[src/rtl/csr_access_ctrl.sv]
// Machine-mode CSR sequencer: Zicsr read-modify-write, trap entry and mret over one CSR file port.
// Optional macro CSR_TRAP_TVAL_EN adds the T_TVAL state so trap entry also writes mtval.
module csr_access_ctrl (
    input  logic        ctrl_clk,
    input  logic        ctrl_reset_n,
    output logic        ready,
    input  logic        req_valid,
    input  logic [2:0]  req_funct3,
    input  logic [11:0] req_addr,
    input  logic [31:0] req_rs1_data,
    input  logic [4:0]  req_uimm,
    input  logic        req_rs1_zero,
    output logic        resp_valid,
    output logic [31:0] resp_rdata,
    output logic        resp_illegal,
    input  logic        trap_valid,
    input  logic [31:0] trap_pc,
    input  logic [31:0] trap_cause,
    input  logic [31:0] trap_tval,
    input  logic        mret_valid,
    output logic        redirect_valid,
    output logic [31:0] redirect_pc,
    output logic [11:0] csr_addr,
    output logic [31:0] csr_wdata,
    output logic        csr_wen,
    input  logic [31:0] csr_rdata
);
    localparam logic [11:0] MSTATUS = 12'h300, MTVEC = 12'h305, MEPC = 12'h341,
                            MCAUSE = 12'h342, MTVAL = 12'h343;

    typedef enum logic [3:0] {
        IDLE, C_RD, C_WR, C_RESP, T_EPC, T_CAUSE, T_TVAL, T_ST_RD, T_ST_WR,
        T_VEC_RD, M_ST_RD, M_ST_WR, M_EPC_RD, REDIR
    } state_t;

    state_t      state, state_nxt;
    logic [2:0]  funct3_q;
    logic [11:0] addr_q;
    logic [31:0] rs1_q, cause_q, old_q;
    logic [4:0]  uimm_q;
    logic        rs1z_q, is_mret_q;
    logic [29:0] pc_q;
`ifdef CSR_TRAP_TVAL_EN
    logic [31:0] tval_q;
    logic [1:0]  unused_in;
    assign unused_in = trap_pc[1:0];
`else
    logic [33:0] unused_in;
    assign unused_in = {trap_pc[1:0], trap_tval};
`endif

    logic [31:0] src, wval, trap_target, vec_base;
    logic        wr_needed, addr_ok, illegal;

    assign src       = funct3_q[2] ? {27'b0, uimm_q} : rs1_q;
    assign wr_needed = (funct3_q[1:0] == 2'b01) || (funct3_q[2] ? (uimm_q != 5'd0) : !rs1z_q);

    always_comb begin
        case (addr_q)
            12'h300, 12'h301, 12'h304, 12'h305, 12'h340, 12'h341,
            12'h342, 12'h343, 12'h344, 12'hF14: addr_ok = 1'b1;
            default:                           addr_ok = 1'b0;
        endcase
    end

    // Read-only space (addr[11:10] == 11) is only illegal when actually written.
    assign illegal = (funct3_q[1:0] == 2'b00) || !addr_ok ||
                     (wr_needed && addr_q[11:10] == 2'b11);

    always_comb begin
        case (funct3_q[1:0])
            2'b10:   wval = old_q | src;
            2'b11:   wval = old_q & ~src;
            default: wval = src;
        endcase
    end

    // old_q holds mtvec when REDIR is reached from trap entry.
    assign vec_base    = {old_q[31:2], 2'b00};
    assign trap_target = (old_q[1:0] == 2'b01 && cause_q[31]) ?
                         vec_base + {cause_q[29:0], 2'b00} : vec_base;

    always_comb begin
        state_nxt = state;
        case (state)
            IDLE: begin
                if (trap_valid)      state_nxt = T_EPC;
                else if (mret_valid) state_nxt = M_ST_RD;
                else if (req_valid)  state_nxt = C_RD;
            end
            C_RD:     state_nxt = C_WR;
            C_WR:     state_nxt = C_RESP;
            T_EPC:    state_nxt = T_CAUSE;
`ifdef CSR_TRAP_TVAL_EN
            T_CAUSE:  state_nxt = T_TVAL;
            T_TVAL:   state_nxt = T_ST_RD;
`else
            T_CAUSE:  state_nxt = T_ST_RD;
`endif
            T_ST_RD:  state_nxt = T_ST_WR;
            T_ST_WR:  state_nxt = T_VEC_RD;
            T_VEC_RD: state_nxt = REDIR;
            M_ST_RD:  state_nxt = M_ST_WR;
            M_ST_WR:  state_nxt = M_EPC_RD;
            M_EPC_RD: state_nxt = REDIR;
            default:  state_nxt = IDLE;
        endcase
    end

    always_comb begin
        ready          = (state == IDLE);
        resp_valid     = 1'b0;
        resp_rdata     = 32'd0;
        resp_illegal   = 1'b0;
        redirect_valid = 1'b0;
        redirect_pc    = 32'd0;
        csr_addr       = 12'd0;
        csr_wdata      = 32'd0;
        csr_wen        = 1'b0;
        case (state)
            C_RD: csr_addr = addr_q;
            C_WR: begin
                csr_addr  = addr_q;
                csr_wdata = wval;
                csr_wen   = wr_needed && !illegal;
            end
            C_RESP: begin
                resp_valid   = 1'b1;
                resp_rdata   = illegal ? 32'd0 : old_q;
                resp_illegal = illegal;
            end
            T_EPC:   begin csr_addr = MEPC;   csr_wdata = {pc_q, 2'b00}; csr_wen = 1'b1; end
            T_CAUSE: begin csr_addr = MCAUSE; csr_wdata = cause_q;       csr_wen = 1'b1; end
`ifdef CSR_TRAP_TVAL_EN
            T_TVAL:  begin csr_addr = MTVAL;  csr_wdata = tval_q;        csr_wen = 1'b1; end
`endif
            T_ST_RD: csr_addr = MSTATUS;
            T_ST_WR: begin
                csr_addr  = MSTATUS;
                csr_wdata = {old_q[31:8], old_q[3], old_q[6:4], 1'b0, old_q[2:0]};
                csr_wen   = 1'b1;
            end
            T_VEC_RD: csr_addr = MTVEC;
            M_ST_RD:  csr_addr = MSTATUS;
            M_ST_WR: begin
                csr_addr  = MSTATUS;
                csr_wdata = {old_q[31:8], 1'b1, old_q[6:4], old_q[7], old_q[2:0]};
                csr_wen   = 1'b1;
            end
            M_EPC_RD: csr_addr = MEPC;
            REDIR: begin
                redirect_valid = 1'b1;
                redirect_pc    = is_mret_q ? old_q : trap_target;
            end
            default: ;
        endcase
    end

    always_ff @(posedge ctrl_clk) begin
        if (!ctrl_reset_n) begin
            state     <= IDLE;
            funct3_q  <= 3'd0;
            addr_q    <= 12'd0;
            rs1_q     <= 32'd0;
            uimm_q    <= 5'd0;
            rs1z_q    <= 1'b0;
            pc_q      <= 30'd0;
            cause_q   <= 32'd0;
            is_mret_q <= 1'b0;
            old_q     <= 32'd0;
`ifdef CSR_TRAP_TVAL_EN
            tval_q    <= 32'd0;
`endif
        end else begin
            state <= state_nxt;
            if (state == IDLE) begin
                if (trap_valid) begin
                    pc_q      <= trap_pc[31:2];
                    cause_q   <= trap_cause;
                    is_mret_q <= 1'b0;
`ifdef CSR_TRAP_TVAL_EN
                    tval_q    <= trap_tval;
`endif
                end else if (mret_valid) begin
                    is_mret_q <= 1'b1;
                end else if (req_valid) begin
                    funct3_q <= req_funct3;
                    addr_q   <= req_addr;
                    rs1_q    <= req_rs1_data;
                    uimm_q   <= req_uimm;
                    rs1z_q   <= req_rs1_zero;
                end
            end
            if (state == C_RD || state == T_ST_RD || state == T_VEC_RD ||
                state == M_ST_RD || state == M_EPC_RD)
                old_q <= csr_rdata;
        end
    end
endmodule

[config.mk]
export PLATFORM = asap7
export DESIGN_NAME = csr_access_ctrl
export DESIGN_NICKNAME = d
export VERILOG_FILES = /design/src/rtl/csr_access_ctrl.sv
export SDC_FILE = /design/constraint.sdc
export NUM_CORES = 1
export LEC_CHECK = 0
export ABC_AREA = 1
export BUFFER_PORTS_ARGS = -buffer_cell BUFx2_ASAP7_75t_R
export CORE_MARGIN = 2
export CORE_UTILIZATION = 61
export CORNER = WC
export DETAILED_ROUTE_END_ITERATION = 8
export PLACE_DENSITY = 0.95
export RECOVER_POWER = 50
export SLEW_MARGIN = 0
export SYNTH_ARGS = -nofsm -noshare
export SYNTH_HDL_FRONTEND = slang
export SYNTH_SLANG_ARGS = --single-unit
[constraint.sdc]
# times in ps, capacitances in fF
create_clock -name ctrl_clk -period 1230 [get_ports ctrl_clk]
set_input_delay 61.5 -clock ctrl_clk [delete_from_list [all_inputs] [get_ports ctrl_clk]]
set_output_delay 61.5 -clock ctrl_clk [all_outputs]
set_load 5 [all_outputs]
# Word level (Yosys, flattened, before mapping)
# Cells that the tools add are included.
[word_totals]
input_bits = 186
output_inout_bits = 113
register_bits = 152
[op_classes]
muxes = 21
eq_ne = 28
add_sub_neg = 1
bitwise_logic = 5
n_reduce_logical = 26
[ops]
columns = ["op", "n"]
rows = [
  ["32-bit two-way mux", 6],
  ["32-bit one-hot mux with 5 select lines", 1],
  ["12-bit by 10-bit == test with 1-bit output (second input constant)", 9],
  ["32-bit one-hot mux with 2 select lines", 1],
  ["12-bit one-hot mux with 5 select lines", 1],
  ["4-bit one-hot mux with 10 select lines", 1],
  ["32-bit adder", 1],
  ["32-bit bitwise AND", 1],
  ["32-bit inverter", 1],
  ["32-bit bitwise OR", 1],
  ["4-bit == test (second input constant)", 6],
  ["12-bit == test (second input constant)", 1],
  ["4-bit by 3-bit == test with 1-bit output (second input constant)", 3],
  ["4-bit two-way mux", 3],
  ["10-bit OR reduction", 1],
  ["4-bit by 2-bit == test with 1-bit output (second input constant)", 2],
  ["4-bit OR reduction", 2],
  ["1-bit logical OR", 7],
  ["1-bit two-way mux", 7],
  ["2-bit == test (second input constant)", 3],
  ["2-bit OR reduction", 3],
  ["5-bit nonzero test", 1],
  ["2-bit by 1-bit == test with 1-bit output (second input constant)", 2],
  ["4-bit by 1-bit == test with 1-bit output (second input constant)", 1],
  ["other kinds (10)", 16],
]

# Longest topological paths before layout
# Gate-level depths: netlist (run 1).
[depth]
word_depth = 9
mapped_depth = 11
mapped_depth_nobuf = 10

# Worst setup path after synthesis (run 1)
# OpenSTA, ideal clock, no wires.
[synth_path]
path_type = "flip-flop to output port"
from = "register old_q[2]"
to = "output redirect_pc[20]"
stages_incl_launch_ff = 11
arrival_ps = 450.6
required_ps = 1168.5
slack_ps = 717.9
path_cell_list = "DFFHQNx1 NOR2x1 FAx1 INVx1 NAND2x1 OAI21x1 AOI21x1 OAI21x1 AOI21x1 OR2x2 AOI21x1"
[synth_via]
elab_chain_len = 4
[synth_lines]
columns = ["element", "line_no", "rtl"]
rows = [
  ["start, declared", "39", "logic [31:0] rs1_q, cause_q, old_q;"],
  ["start signal, assigned", "196", "old_q <= csr_rdata;"],
  ["32-bit adder", "81", "vec_base + {cause_q[29:0], 2'b00} : vec_base;"],
  ["32-bit two-way mux", "80", "assign trap_target = (old_q[1:0] == 2'b01 && cause_q[31]) ?"],
  ["32-bit two-way mux", "153", "redirect_pc = is_mret_q ? old_q : trap_target;"],
  ["32-bit two-way mux", "120", "case (state)"],
  ["end, declared", "22", "output logic [31:0] redirect_pc,"],
]
# Every way passes these cells.

# Worst setup path after layout (run 1)
[layout_path]
from = "register state[2]"
to = "output csr_wdata[12]"
[layout_via]
elab_chain_len = 2
elab_cells_between_ends = 6
cone_classes = "eq/ne (5); mux (1)"
[layout_lines]
columns = ["element", "line_no", "rtl"]
rows = [
  ["start, declared", "36", "state_t state, state_nxt;"],
  ["start signal, assigned", "175", "state <= state_nxt;"],
  ["4-bit == test (tied with other cells)", "120", ""],
  ["32-bit one-hot mux with 5 select lines (*)", "120", ""],
  ["end, declared", "24", "output logic [31:0] csr_wdata,"],
]
# Mark *: on every way between the ends. The rest lies on a longest branch, timed or not.

==> results of run 1 <==
==> cells by family (layout without fill, tap and decap cells) <==
family | after synthesis | after routing
adder cells (fa/ha/maj) | 2 | 2
flip-flops | 152 | 152
AO/OA/AOI/OAI | 479 | 479
buffers and inverters | 376 | 555
XOR/XNOR | 52 | 52
AND/OR/NAND/NOR | 463 | 463
==> power groups by stage <==
stage                     clock, W  combinational (W)  sequential [W]
after CTS                 0.000132           0.000346        0.000250
after global routing      0.000136           0.000365        0.000254
after floorplan                  0           0.000379        0.000212
after detailed placement         0           0.000338        0.000254
after global placement           0           0.000333        0.000253
final                     0.000133           0.000353        0.000252
==> flip-flops by register name, indices dropped and copies added, names as in the netlist <==
signal / count
is_mret_q: 1
pc_q: 30
rs1_q: 32
state: 4
rs1z_q: 1
funct3_q: 3
cause_q: 32
addr_q: 12
old_q: 32
uimm_q: 5
==> cell type report <==
class	count	area (um^2)	share of cell area
Sequential cell	152	44.3	0.228
Multi-Input combinational cell	996	105	0.538
Tap cell	124	3.62	0.0186
Timing Repair Buffer	410	29.9	0.154
Inverter	113	5.06	0.0260
Clock buffer	25	5.95	0.0306
Clock inverter	7	1.09	0.00562
==> worst max path at each step <==
stage	startpoint	to	slack [ps]	cells after the start
global route	state[2]$_SDFFE_PN0P_	csr_wdata[12]	299	7
CTS	state[0]$_SDFFE_PN0P_	redirect_pc[4]	439	6
finish	state[2]$_SDFFE_PN0P_	csr_wdata[12]	325	7
detailed placement	state[1]$_SDFFE_PN0P_	cause_q[3]$_SDFFE_PN0P_	532	9
floorplan	old_q[2]$_SDFFE_PN0P_	redirect_pc[20]	718	10
global placement	state[1]$_SDFFE_PN0P_	cause_q[3]$_SDFFE_PN0P_	543	9
==> tightest hold or removal path: stages <==
cell	delay, ps
BUFx2	23
BUFx2	31
OAI21x1	19
NOR2x1	18
==> synth_stat cells (all sizes together) <==
master,n,area (um^2)
AND2,19,1.72
AND3,22,2.06
AND4,34,3.47
AND5,2,0.233
AO21,71,6.21
AO221,6,0.875
AO32,16,1.87
AOI21,86,10.0
AOI22,2,0.292
BUF,263,21.7
DFFHQN,152,44.3
FA,1,0.204
INV,113,5.09
MAJ,1,0.131
NAND2,184,16.4
NAND3,3,0.481
NOR2,127,11.2
NOR3,1,0.160
OA21,73,7.45
OA211,132,15.4
OAI21,51,5.95
OAI22,42,6.12
OR2,7,0.612
OR3,61,5.35
OR4,3,0.306
XNOR2,17,2.73
XOR2,35,5.61
==> what timing repair did <==
item,CTS,global route
endpoints found under the setup margin,0,0
hold endpoints to repair,116,0
hold buffers,132,0
==> layer usage <==
metal | vias to the layer above | track usage | part of all wire
M3 | 1514 | 0.267 | 0.48
M5 | 6 | 0.0466 | 0.063
M7 | - | 0 | 0
M2 | 7719 | 0.288 | 0.33
M6 | 0 | 0 | 0.00040
M4 | 266 | 0.0387 | 0.13
M1 | 5404 | - | -
==> through the flow <==
step                      instance area (um^2)  std cells  setup slack [ps]   util
after CTS                                  195       1827               439  0.689
after detailed placement                   178       1663               532  0.630
after floorplan                            176       1524               718      -
final                                      195       1827               325  0.688
after global placement                     178       1663               543  0.630
after global routing                       195       1827               299  0.688
==> impl_metrics.tcl, run 1 <==
set metrics [dict create \
    arrival_ps 843 \
    p_sw_frac 0.422 \
    ios 299 \
    htree_levels 4 \
    worst_clock_skew_ps 9.63 \
    fp.dieH_um 21.0 \
    initial_utilization 0.622 \
    fin_crit_sh 0.736 \
    clockBufferDepth 2 \
    ir_drop_uv 1650 \
    max_cap_violations 0 \
    die_area_um2 440 \
    crit_required_ps 1169 \
    clk_latency_ps 127 \
    post_drt_wl_per_cell_um 2.72 \
    critPathMaxStageDelay_ps 246 \
    min_to "state[0]$_SDFFE_PN0P_" \
    grt_usage 0.132 \
    layout_commonest_cell "BUFx2" \
    finalHoldViolCount 0 \
    drc_errors 0 \
    wl_m3_mm 2.37 \
    synth_comb_area_leader "compound AO/OA/AOI/OAI gates" \
    synth-compound-area-share 0.308 \
    core_um2 283 \
    gp_congestion 0.647 \
    clkPwrFrac 0.180 \
    die_x_um 21.0 \
    crit_chain "INVx1 -> NAND2x1 -> NOR2x1 -> INVx1 -> NOR2x1 -> OR3x1 -> BUFx2" \
    vias 14909 \
    finalPower_w 0.000739 \
    power.internal_w 0.000425 \
    rsz0062_at_grt "false" \
    min_path_cells 4 \
    reg2reg_slack_ps 355 \
    violations "slew limit" \
    clk_pin_slew_ps 25 \
    overflow 0 \
    syn_area_um2 176 \
    dr.pass1.iters 4 \
    hpwl_mm 3.64 \
    grt_pass1_vias 13128 \
    p_leak_nw 2630 \
    cts_tree "built" \
    r2r_cells 8 \
    worstPathMaxFanout 31 \
    r2r-end "rs1_q[27]$_SDFFE_PN0P_" \
    cts_buffers 17 \
    num_rows 62 \
    hold_path_class "primary input to register" \
    final.min_clock_period_ps 905 \
    synthCells 1524 \
    critPathSlowestCell "INVx1" \
    drt-total-wl_mm 4.97 \
    ys_ff_latch 152 \
    avgSynthCellArea_um2 0.115 \
    cp-start-kind "register" \
    wl_m2_mm 1.63 \
    switchingPower_w 0.000311 \
    worst_slew_pin_slew_ps 553 \
    timing.fmax_mhz 1110 \
    synth_nets 1711 \
    pwr-share-comb 0.478 \
    synth.lib_cells_used.distinct 38 \
    cts.sinks 152 \
    yosys.area_share.simple 0.238 \
    drive_above_1_share 0.435 \
    hold_ws_ps 5.47 \
    path_delay_family "buffers and inverters" \
    p_seq_frac 0.342 \
    ys_warn_count 1 \
    ant_nets 0 \
    status "complete, but fails checks" \
    max_slew_margin -0.727 \
    min_from "req_valid" \
    synth_adder_area_share 0.00191 \
    finalSetupViolCount 0 \
    endpoint_kind "output pin" \
    tns_ps 0 \
    viasPerCell 8.16 \
    cts_setup_buffers 0 \
    synthXorXnorAreaFrac 0.0474 \
    wl_m4_um 655 \
    grt_pass1_wl_mm 7.36 \
    n_fill_cell 1166 \
    io_buffer_count 264 \
    diodes 0 \
    syn_to_final_growth_pct 10.6 \
    path_buf_inv 3 \
    clockRootBuffer "BUFx4" \
    seq_area_frac_synth 0.252 \
    finalMaxSlewViolations 118 \
    grt_max_degree 96 \
    final_nets 1877 \
    cts-resized-gates 0 \
    dr.first_iter.drc_count 347 \
    r2r_start "state[1]$_SDFFE_PN0P_" \
    final_cell_mix "410 x BUFx2, 181 x NAND2x1, 151 x DFFHQNx1" \
    p_per_area_nw_per_um2 3800 \
    critPathKind "register to output pin" \
]
Power figures use the tool's default switching activity.
==> inputs of run 2 (changes only) <==
--- a/config.mk
+++ b/config.mk
@@ -8,7 +8,7 @@
 export ABC_AREA = 1
 export BUFFER_PORTS_ARGS = -buffer_cell BUFx2_ASAP7_75t_R
 export CORE_MARGIN = 2
-export CORE_UTILIZATION = 61
+export CORE_UTILIZATION = 57
 export CORNER = WC
 export DETAILED_ROUTE_END_ITERATION = 8
 export PLACE_DENSITY = 0.95
==> constraint.sdc (replaced) <==
# times in ps, capacitances in fF
create_clock -name ctrl_clk -period 875 [get_ports ctrl_clk]
set_input_delay 43.75 -clock ctrl_clk [delete_from_list [all_inputs] [get_ports ctrl_clk]]
set_output_delay 43.75 -clock ctrl_clk [all_outputs]
set_load 5 [all_outputs]
==> impl_metrics.tcl, run 2 (synthesized netlist as in run 1, its figures left out) <==
set metrics [dict create \
    cts_buffers 17 \
    reg_top3 "cause_q: 32 flops, old_q: 32 flops, rs1_q: 32 flops" \
    crit_required_ps 990 \
    hold_path_class "primary input to register" \
    die_x_um 21.6 \
    layout_commonest_cell "BUFx2" \
    cts_setup_buffers 0 \
    max_cap_violations 0 \
    tns_ps 0 \
    p_leak_nw 2740 \
    worst_slew_pin_slew_ps 482 \
    min_to "pc_q[16]$_SDFFE_PN0P_" \
    final_nets 2011 \
    grt_pass1_wl_mm 7.86 \
    clockRootBuffer "BUFx4" \
    timing.fmax_mhz 1200 \
    drc_errors 0 \
    fp.dieH_um 21.6 \
    critPathKind "register to register" \
    dp.cells 1668 \
    endpoint_kind "register" \
    core_um2 302 \
    initial_utilization 0.582 \
    finalSetupViolCount 0 \
    status "complete, but fails checks" \
    cp-start-kind "register" \
    finalHoldViolCount 0 \
    min_from "trap_pc[18]" \
    gp_congestion 0.636 \
    cts.sinks 152 \
    fin_crit_sh 0.953 \
    dr.first_iter.drc_count 388 \
    hold_ws_ps 5.49 \
    r2r_start "state[2]$_SDFFE_PN0P_" \
    worst_clock_skew_ps 8.60 \
    htree_levels 4 \
    overflow 0 \
    post_drt_wl_per_cell_um 2.72 \
    ant_nets 0 \
    post_layout_nonfiller_instances 1965 \
    final.min_clock_period_ps 834 \
    io_buffer_count 264 \
    final_cell_mix "539 x BUFx2, 181 x NAND2x1, 151 x DFFHQNx1" \
    grt_max_degree 106 \
    vias 15809 \
    syn_to_final_growth_pct 15.9 \
    violations "slew limit" \
    wl_m4_um 719 \
    drive_above_1_share 0.477 \
    r2r_cells 8 \
    ios 299 \
    grt_pass1_vias 14238 \
    drt-total-wl_mm 5.35 \
    diodes 0 \
    wl_m3_mm 2.54 \
    arrival_ps 949 \
    worstPathMaxFanout 33 \
    viasPerCell 8.05 \
    clk_latency_ps 127 \
    dr.pass1.iters 4 \
    wl_m2_mm 1.71 \
    hpwl_mm 3.71 \
    reg2reg_slack_ps 41 \
    p_per_area_nw_per_um2 5060 \
    finalMaxSlewViolations 69 \
    grt_usage 0.133 \
    r2r-end "old_q[18]$_SDFFE_PN0P_" \
    cts-resized-gates 0 \
    ir_drop_uv 1850 \
    cts_tree "built" \
    num_rows 64 \
    min_path_cells 4 \
    clk_pin_slew_ps 25 \
    max_slew_margin -0.507 \
    rsz0062_at_grt "false" \
    die_area_um2 465 \
    clockBufferDepth 2 \
]
==> run 2: changes by cell type in the layout (fill, tap and decap cells not counted), sizes merged <==
cell,delta
INV,+3
BUF,+130
CKINVDC,+1
==> run 2: per-layer routing <==
metal / up-vias / global-route usage / part of all wire
M1: 5672 / - / -
M2: 8176 / 0.280 / 0.32
M3: 1637 / 0.270 / 0.47
M4: 322 / 0.0449 / 0.13
M5: 2 / 0.0558 / 0.072
M6: 0 / 0 / 0
M7: - / 0 / 0
==> run 2: final cells by class <==
cell class | instances | area [um^2]
Clock buffer | 21 | 4.56
Clock inverter | 11 | 1.81
Fill cell | 1181 | 98.4
Inverter | 113 | 5.10
Multi-Input combinational cell | 996 | 105
Sequential cell | 152 | 44.3
Tap cell | 128 | 3.73
Timing Repair Buffer | 544 | 39.8
==> run 2: worst max-delay path by stage <==
stage	start	to	slack [ps]	depth (start not counted)
after floorplan	old_q[2]$_SDFFE_PN0P_	redirect_pc[20]	381	10
after global placement	funct3_q[2]$_SDFFE_PN0P_	resp_rdata[5]	226	8
after detailed placement	funct3_q[2]$_SDFFE_PN0P_	resp_rdata[5]	214	8
after CTS	funct3_q[2]$_SDFFE_PN0P_	resp_rdata[5]	74	8
after global routing	state[2]$_SDFFE_PN0P_	old_q[18]$_SDFFE_PN0P_	28	8
final	state[2]$_SDFFE_PN0P_	old_q[18]$_SDFFE_PN0P_	41	8
==> run 2: critical path, cell delays in order (launching register included) <==
cell      delay, ps
DFFHQNx1        103
INVx1            43
NAND2x1          53
NOR2x1           38
INVx2            20
AND3x1          203
NAND2x1         187
BUFx2            98
OA211x2          67
==> run 2: repair_timing <==
action                                  CTS  global route
hold buffers                            264             1
endpoints found under the setup margin    0             0
hold endpoints to repair                150             1
==> run 2: per-stage QoR <==
step            util  total power, W  setup WS, ps  instance area [um^2]
2_1_floorplan      -        0.000830           381                   176
3_3_place_gp   0.591        0.000822           226                   179
3_5_place_dp   0.591        0.000832           214                   179
4_1_cts        0.675         0.00101          74.3                   204
5_1_grt        0.674         0.00105          27.7                   204
6_report       0.674         0.00103          41.4                   204
==> run 2: power breakdown <==
part | switching, W | internal, W
clock | 0.0000726 | 0.0000931
sequential | 0.0000992 | 0.000256
combinational | 0.000279 | 0.000228
==> inputs of run 3 (changes only) <==
--- a/config.mk
+++ b/config.mk
@@ -7,9 +7,10 @@
 export LEC_CHECK = 0
 export ABC_AREA = 1
 export BUFFER_PORTS_ARGS = -buffer_cell BUFx2_ASAP7_75t_R
-export CORE_MARGIN = 2
+export CORE_MARGIN = 1.2
 export CORE_UTILIZATION = 57
 export CORNER = WC
+export CTS_CLUSTER_DIAMETER = 20
 export DETAILED_ROUTE_END_ITERATION = 8
 export PLACE_DENSITY = 0.95
 export RECOVER_POWER = 50
==> impl_metrics.tcl, run 3 (synthesized netlist as in run 1, its figures left out) <==
set metrics [dict create \
    ant_nets 0 \
    grt_usage 0.155 \
    final_nets 2021 \
    n_fill_cell 1147 \
    r2r_cells 9 \
    p_leak_nw 2750 \
    drc_errors 0 \
    drt-total-wl_mm 5.32 \
    worst_slew_pin_slew_ps 517 \
    dr.first_iter.drc_count 338 \
    core_um2 302 \
    max_slew_margin -0.616 \
    cp-start-kind "register" \
    clockRootBuffer "BUFx4" \
    finalMaxSlewViolations 131 \
    path_buf_inv 3 \
    post_layout_nonfiller_instances 1975 \
    cts.sinks 152 \
    arrival_ps 781 \
    critPathKind "register to output pin" \
    clk_pin_slew_ps 26 \
    fin_area_um2 205 \
    path_delay_family "buffers and inverters" \
    cts_buffers 17 \
    final_cell_mix "548 x BUFx2, 181 x NAND2x1, 152 x DFFHQNx1" \
    finalHoldViolCount 0 \
    vias 16093 \
    tns_ps 0 \
    num_rows 64 \
    dr.pass1.iters 4 \
    place_area_um2 179 \
    r2r-end "rs1_q[28]$_SDFFE_PN0P_" \
    critPathMaxStageDelay_ps 124 \
    multi_input_area_um2 105 \
    grt_pass1_vias 14701 \
    hold_path_class "primary input to register" \
    violations "slew limit" \
    worstPathMaxFanout 25 \
    critPathCapture "resp_rdata[1]" \
    viasPerCell 8.15 \
    final.min_clock_period_ps 825 \
    die_area_um2 399 \
    endpoint_kind "output pin" \
    grt_max_degree 104 \
    crit_chain "INVx3 -> AND2x2 -> AOI22x1 -> AO21x1 -> NAND2x1 -> BUFx3 -> AND4x1 -> BUFx2" \
    place_ws_ps 219 \
    initial_utilization 0.582 \
    cts_tree "built" \
    die_x_um 20.0 \
    drive_above_1_share 0.479 \
    timing.fmax_mhz 1210 \
    io_buffer_count 264 \
    critPathSlowestCell "DFFHQNx1" \
    reg2reg_slack_ps 58 \
    overflow 0 \
    worst_clock_skew_ps 10.7 \
    p_per_area_nw_per_um2 5100 \
    rsz0062_at_grt "false" \
    cp.depth 8 \
    fp.dieH_um 20.0 \
    post_drt_wl_per_cell_um 2.69 \
    diodes 0 \
    finalSetupViolCount 0 \
    max_cap_violations 0 \
    reg_top3 "cause_q: 32 flops, old_q: 32 flops, rs1_q: 32 flops" \
    ir_drop_uv 1970 \
    fin_ws_ps 50.2 \
    layout_commonest_cell "BUFx2" \
    finalPower_w 0.00104 \
    syn_to_final_growth_pct 16.5 \
    layout.area.seq_um2 44.3 \
    ios 299 \
    fin_crit_sh 0.943 \
    startpoint "funct3_q[2]$_SDFFE_PN0P_" \
    grt_pass1_wl_mm 7.94 \
    status "complete, but fails checks" \
    cts_setup_buffers 0 \
    cts-resized-gates 0 \
    clk_latency_ps 132 \
    htree_levels 4 \
    hpwl_mm 3.48 \
    dp.cells 1668 \
    r2r_start "state[1]$_SDFFE_PN0P_" \
    clockBufferDepth 2 \
    gp_congestion 0.635 \
    crit_required_ps 831 \
    cts_hold_buf 267 \
]
-- run 3: per-layer routing --
metal | global-route usage | part of all wire | up-vias | wire, um
M3 | 0.323 | 0.49 | 1732 | 2620
M1 | - | - | 5693 | -
M6 | 0 | 0 | 0 | 0
M2 | 0.321 | 0.31 | 8325 | 1650
M4 | 0.0457 | 0.13 | 341 | 717
M7 | 0 | 0 | - | 0
M5 | 0.0621 | 0.064 | 2 | 339
-- run 3: worst min path at each step --
stage | slack (ps) | to | depth (start not counted) | start
floorplan | 58 | state[0]$_SDFFE_PN0P_ | 2 | req_valid
global placement | 86 | pc_q[18]$_SDFFE_PN0P_ | 2 | trap_pc[20]
detailed placement | 87 | pc_q[29]$_SDFFE_PN0P_ | 2 | trap_pc[31]
CTS | 0.1 | pc_q[16]$_SDFFE_PN0P_ | 4 | trap_pc[18]
global route | 0.6 | pc_q[23]$_SDFFE_PN0P_ | 4 | trap_pc[25]
finish | 5 | pc_q[15]$_SDFFE_PN0P_ | 4 | trap_pc[17]
-- run 3: through the flow --
| stage | hold WS, ps | util |
|---|---|---|
| after floorplan | 57.7 | - |
| after global placement | 86.4 | 0.591 |
| after detailed placement | 86.9 | 0.591 |
| after CTS | 0.135 | 0.677 |
| after global routing | 0.627 | 0.678 |
| final | 4.85 | 0.678 |
-- run 3: area by class of cell --
class / count / area share
inverters: 113 / 0.0247
clock buffers: 22 / 0.0233
repair buffers: 554 / 0.198
flip-flops and latches: 152 / 0.216
multi-input cells: 996 / 0.510
well taps: 128 / 0.0182
clock inverters: 10 / 0.00954
-- run 3: worst register-to-register path: stages (launching register included) --
cell      delay [ps]
DFFHQNx1         101
NAND2x1           58
INVx1             46
NAND2x2           31
OR3x2             35
INVx1             16
NAND2x1          216
BUFx3            180
NAND2x1           57
OA211x2           65
-- run 3: power by group --
group / switching [W] / internal (W)
registers: 0.000101 / 0.000256
clock network: 0.0000744 / 0.0000967
logic: 0.000283 / 0.000231
total: 0.000458 / 0.000584
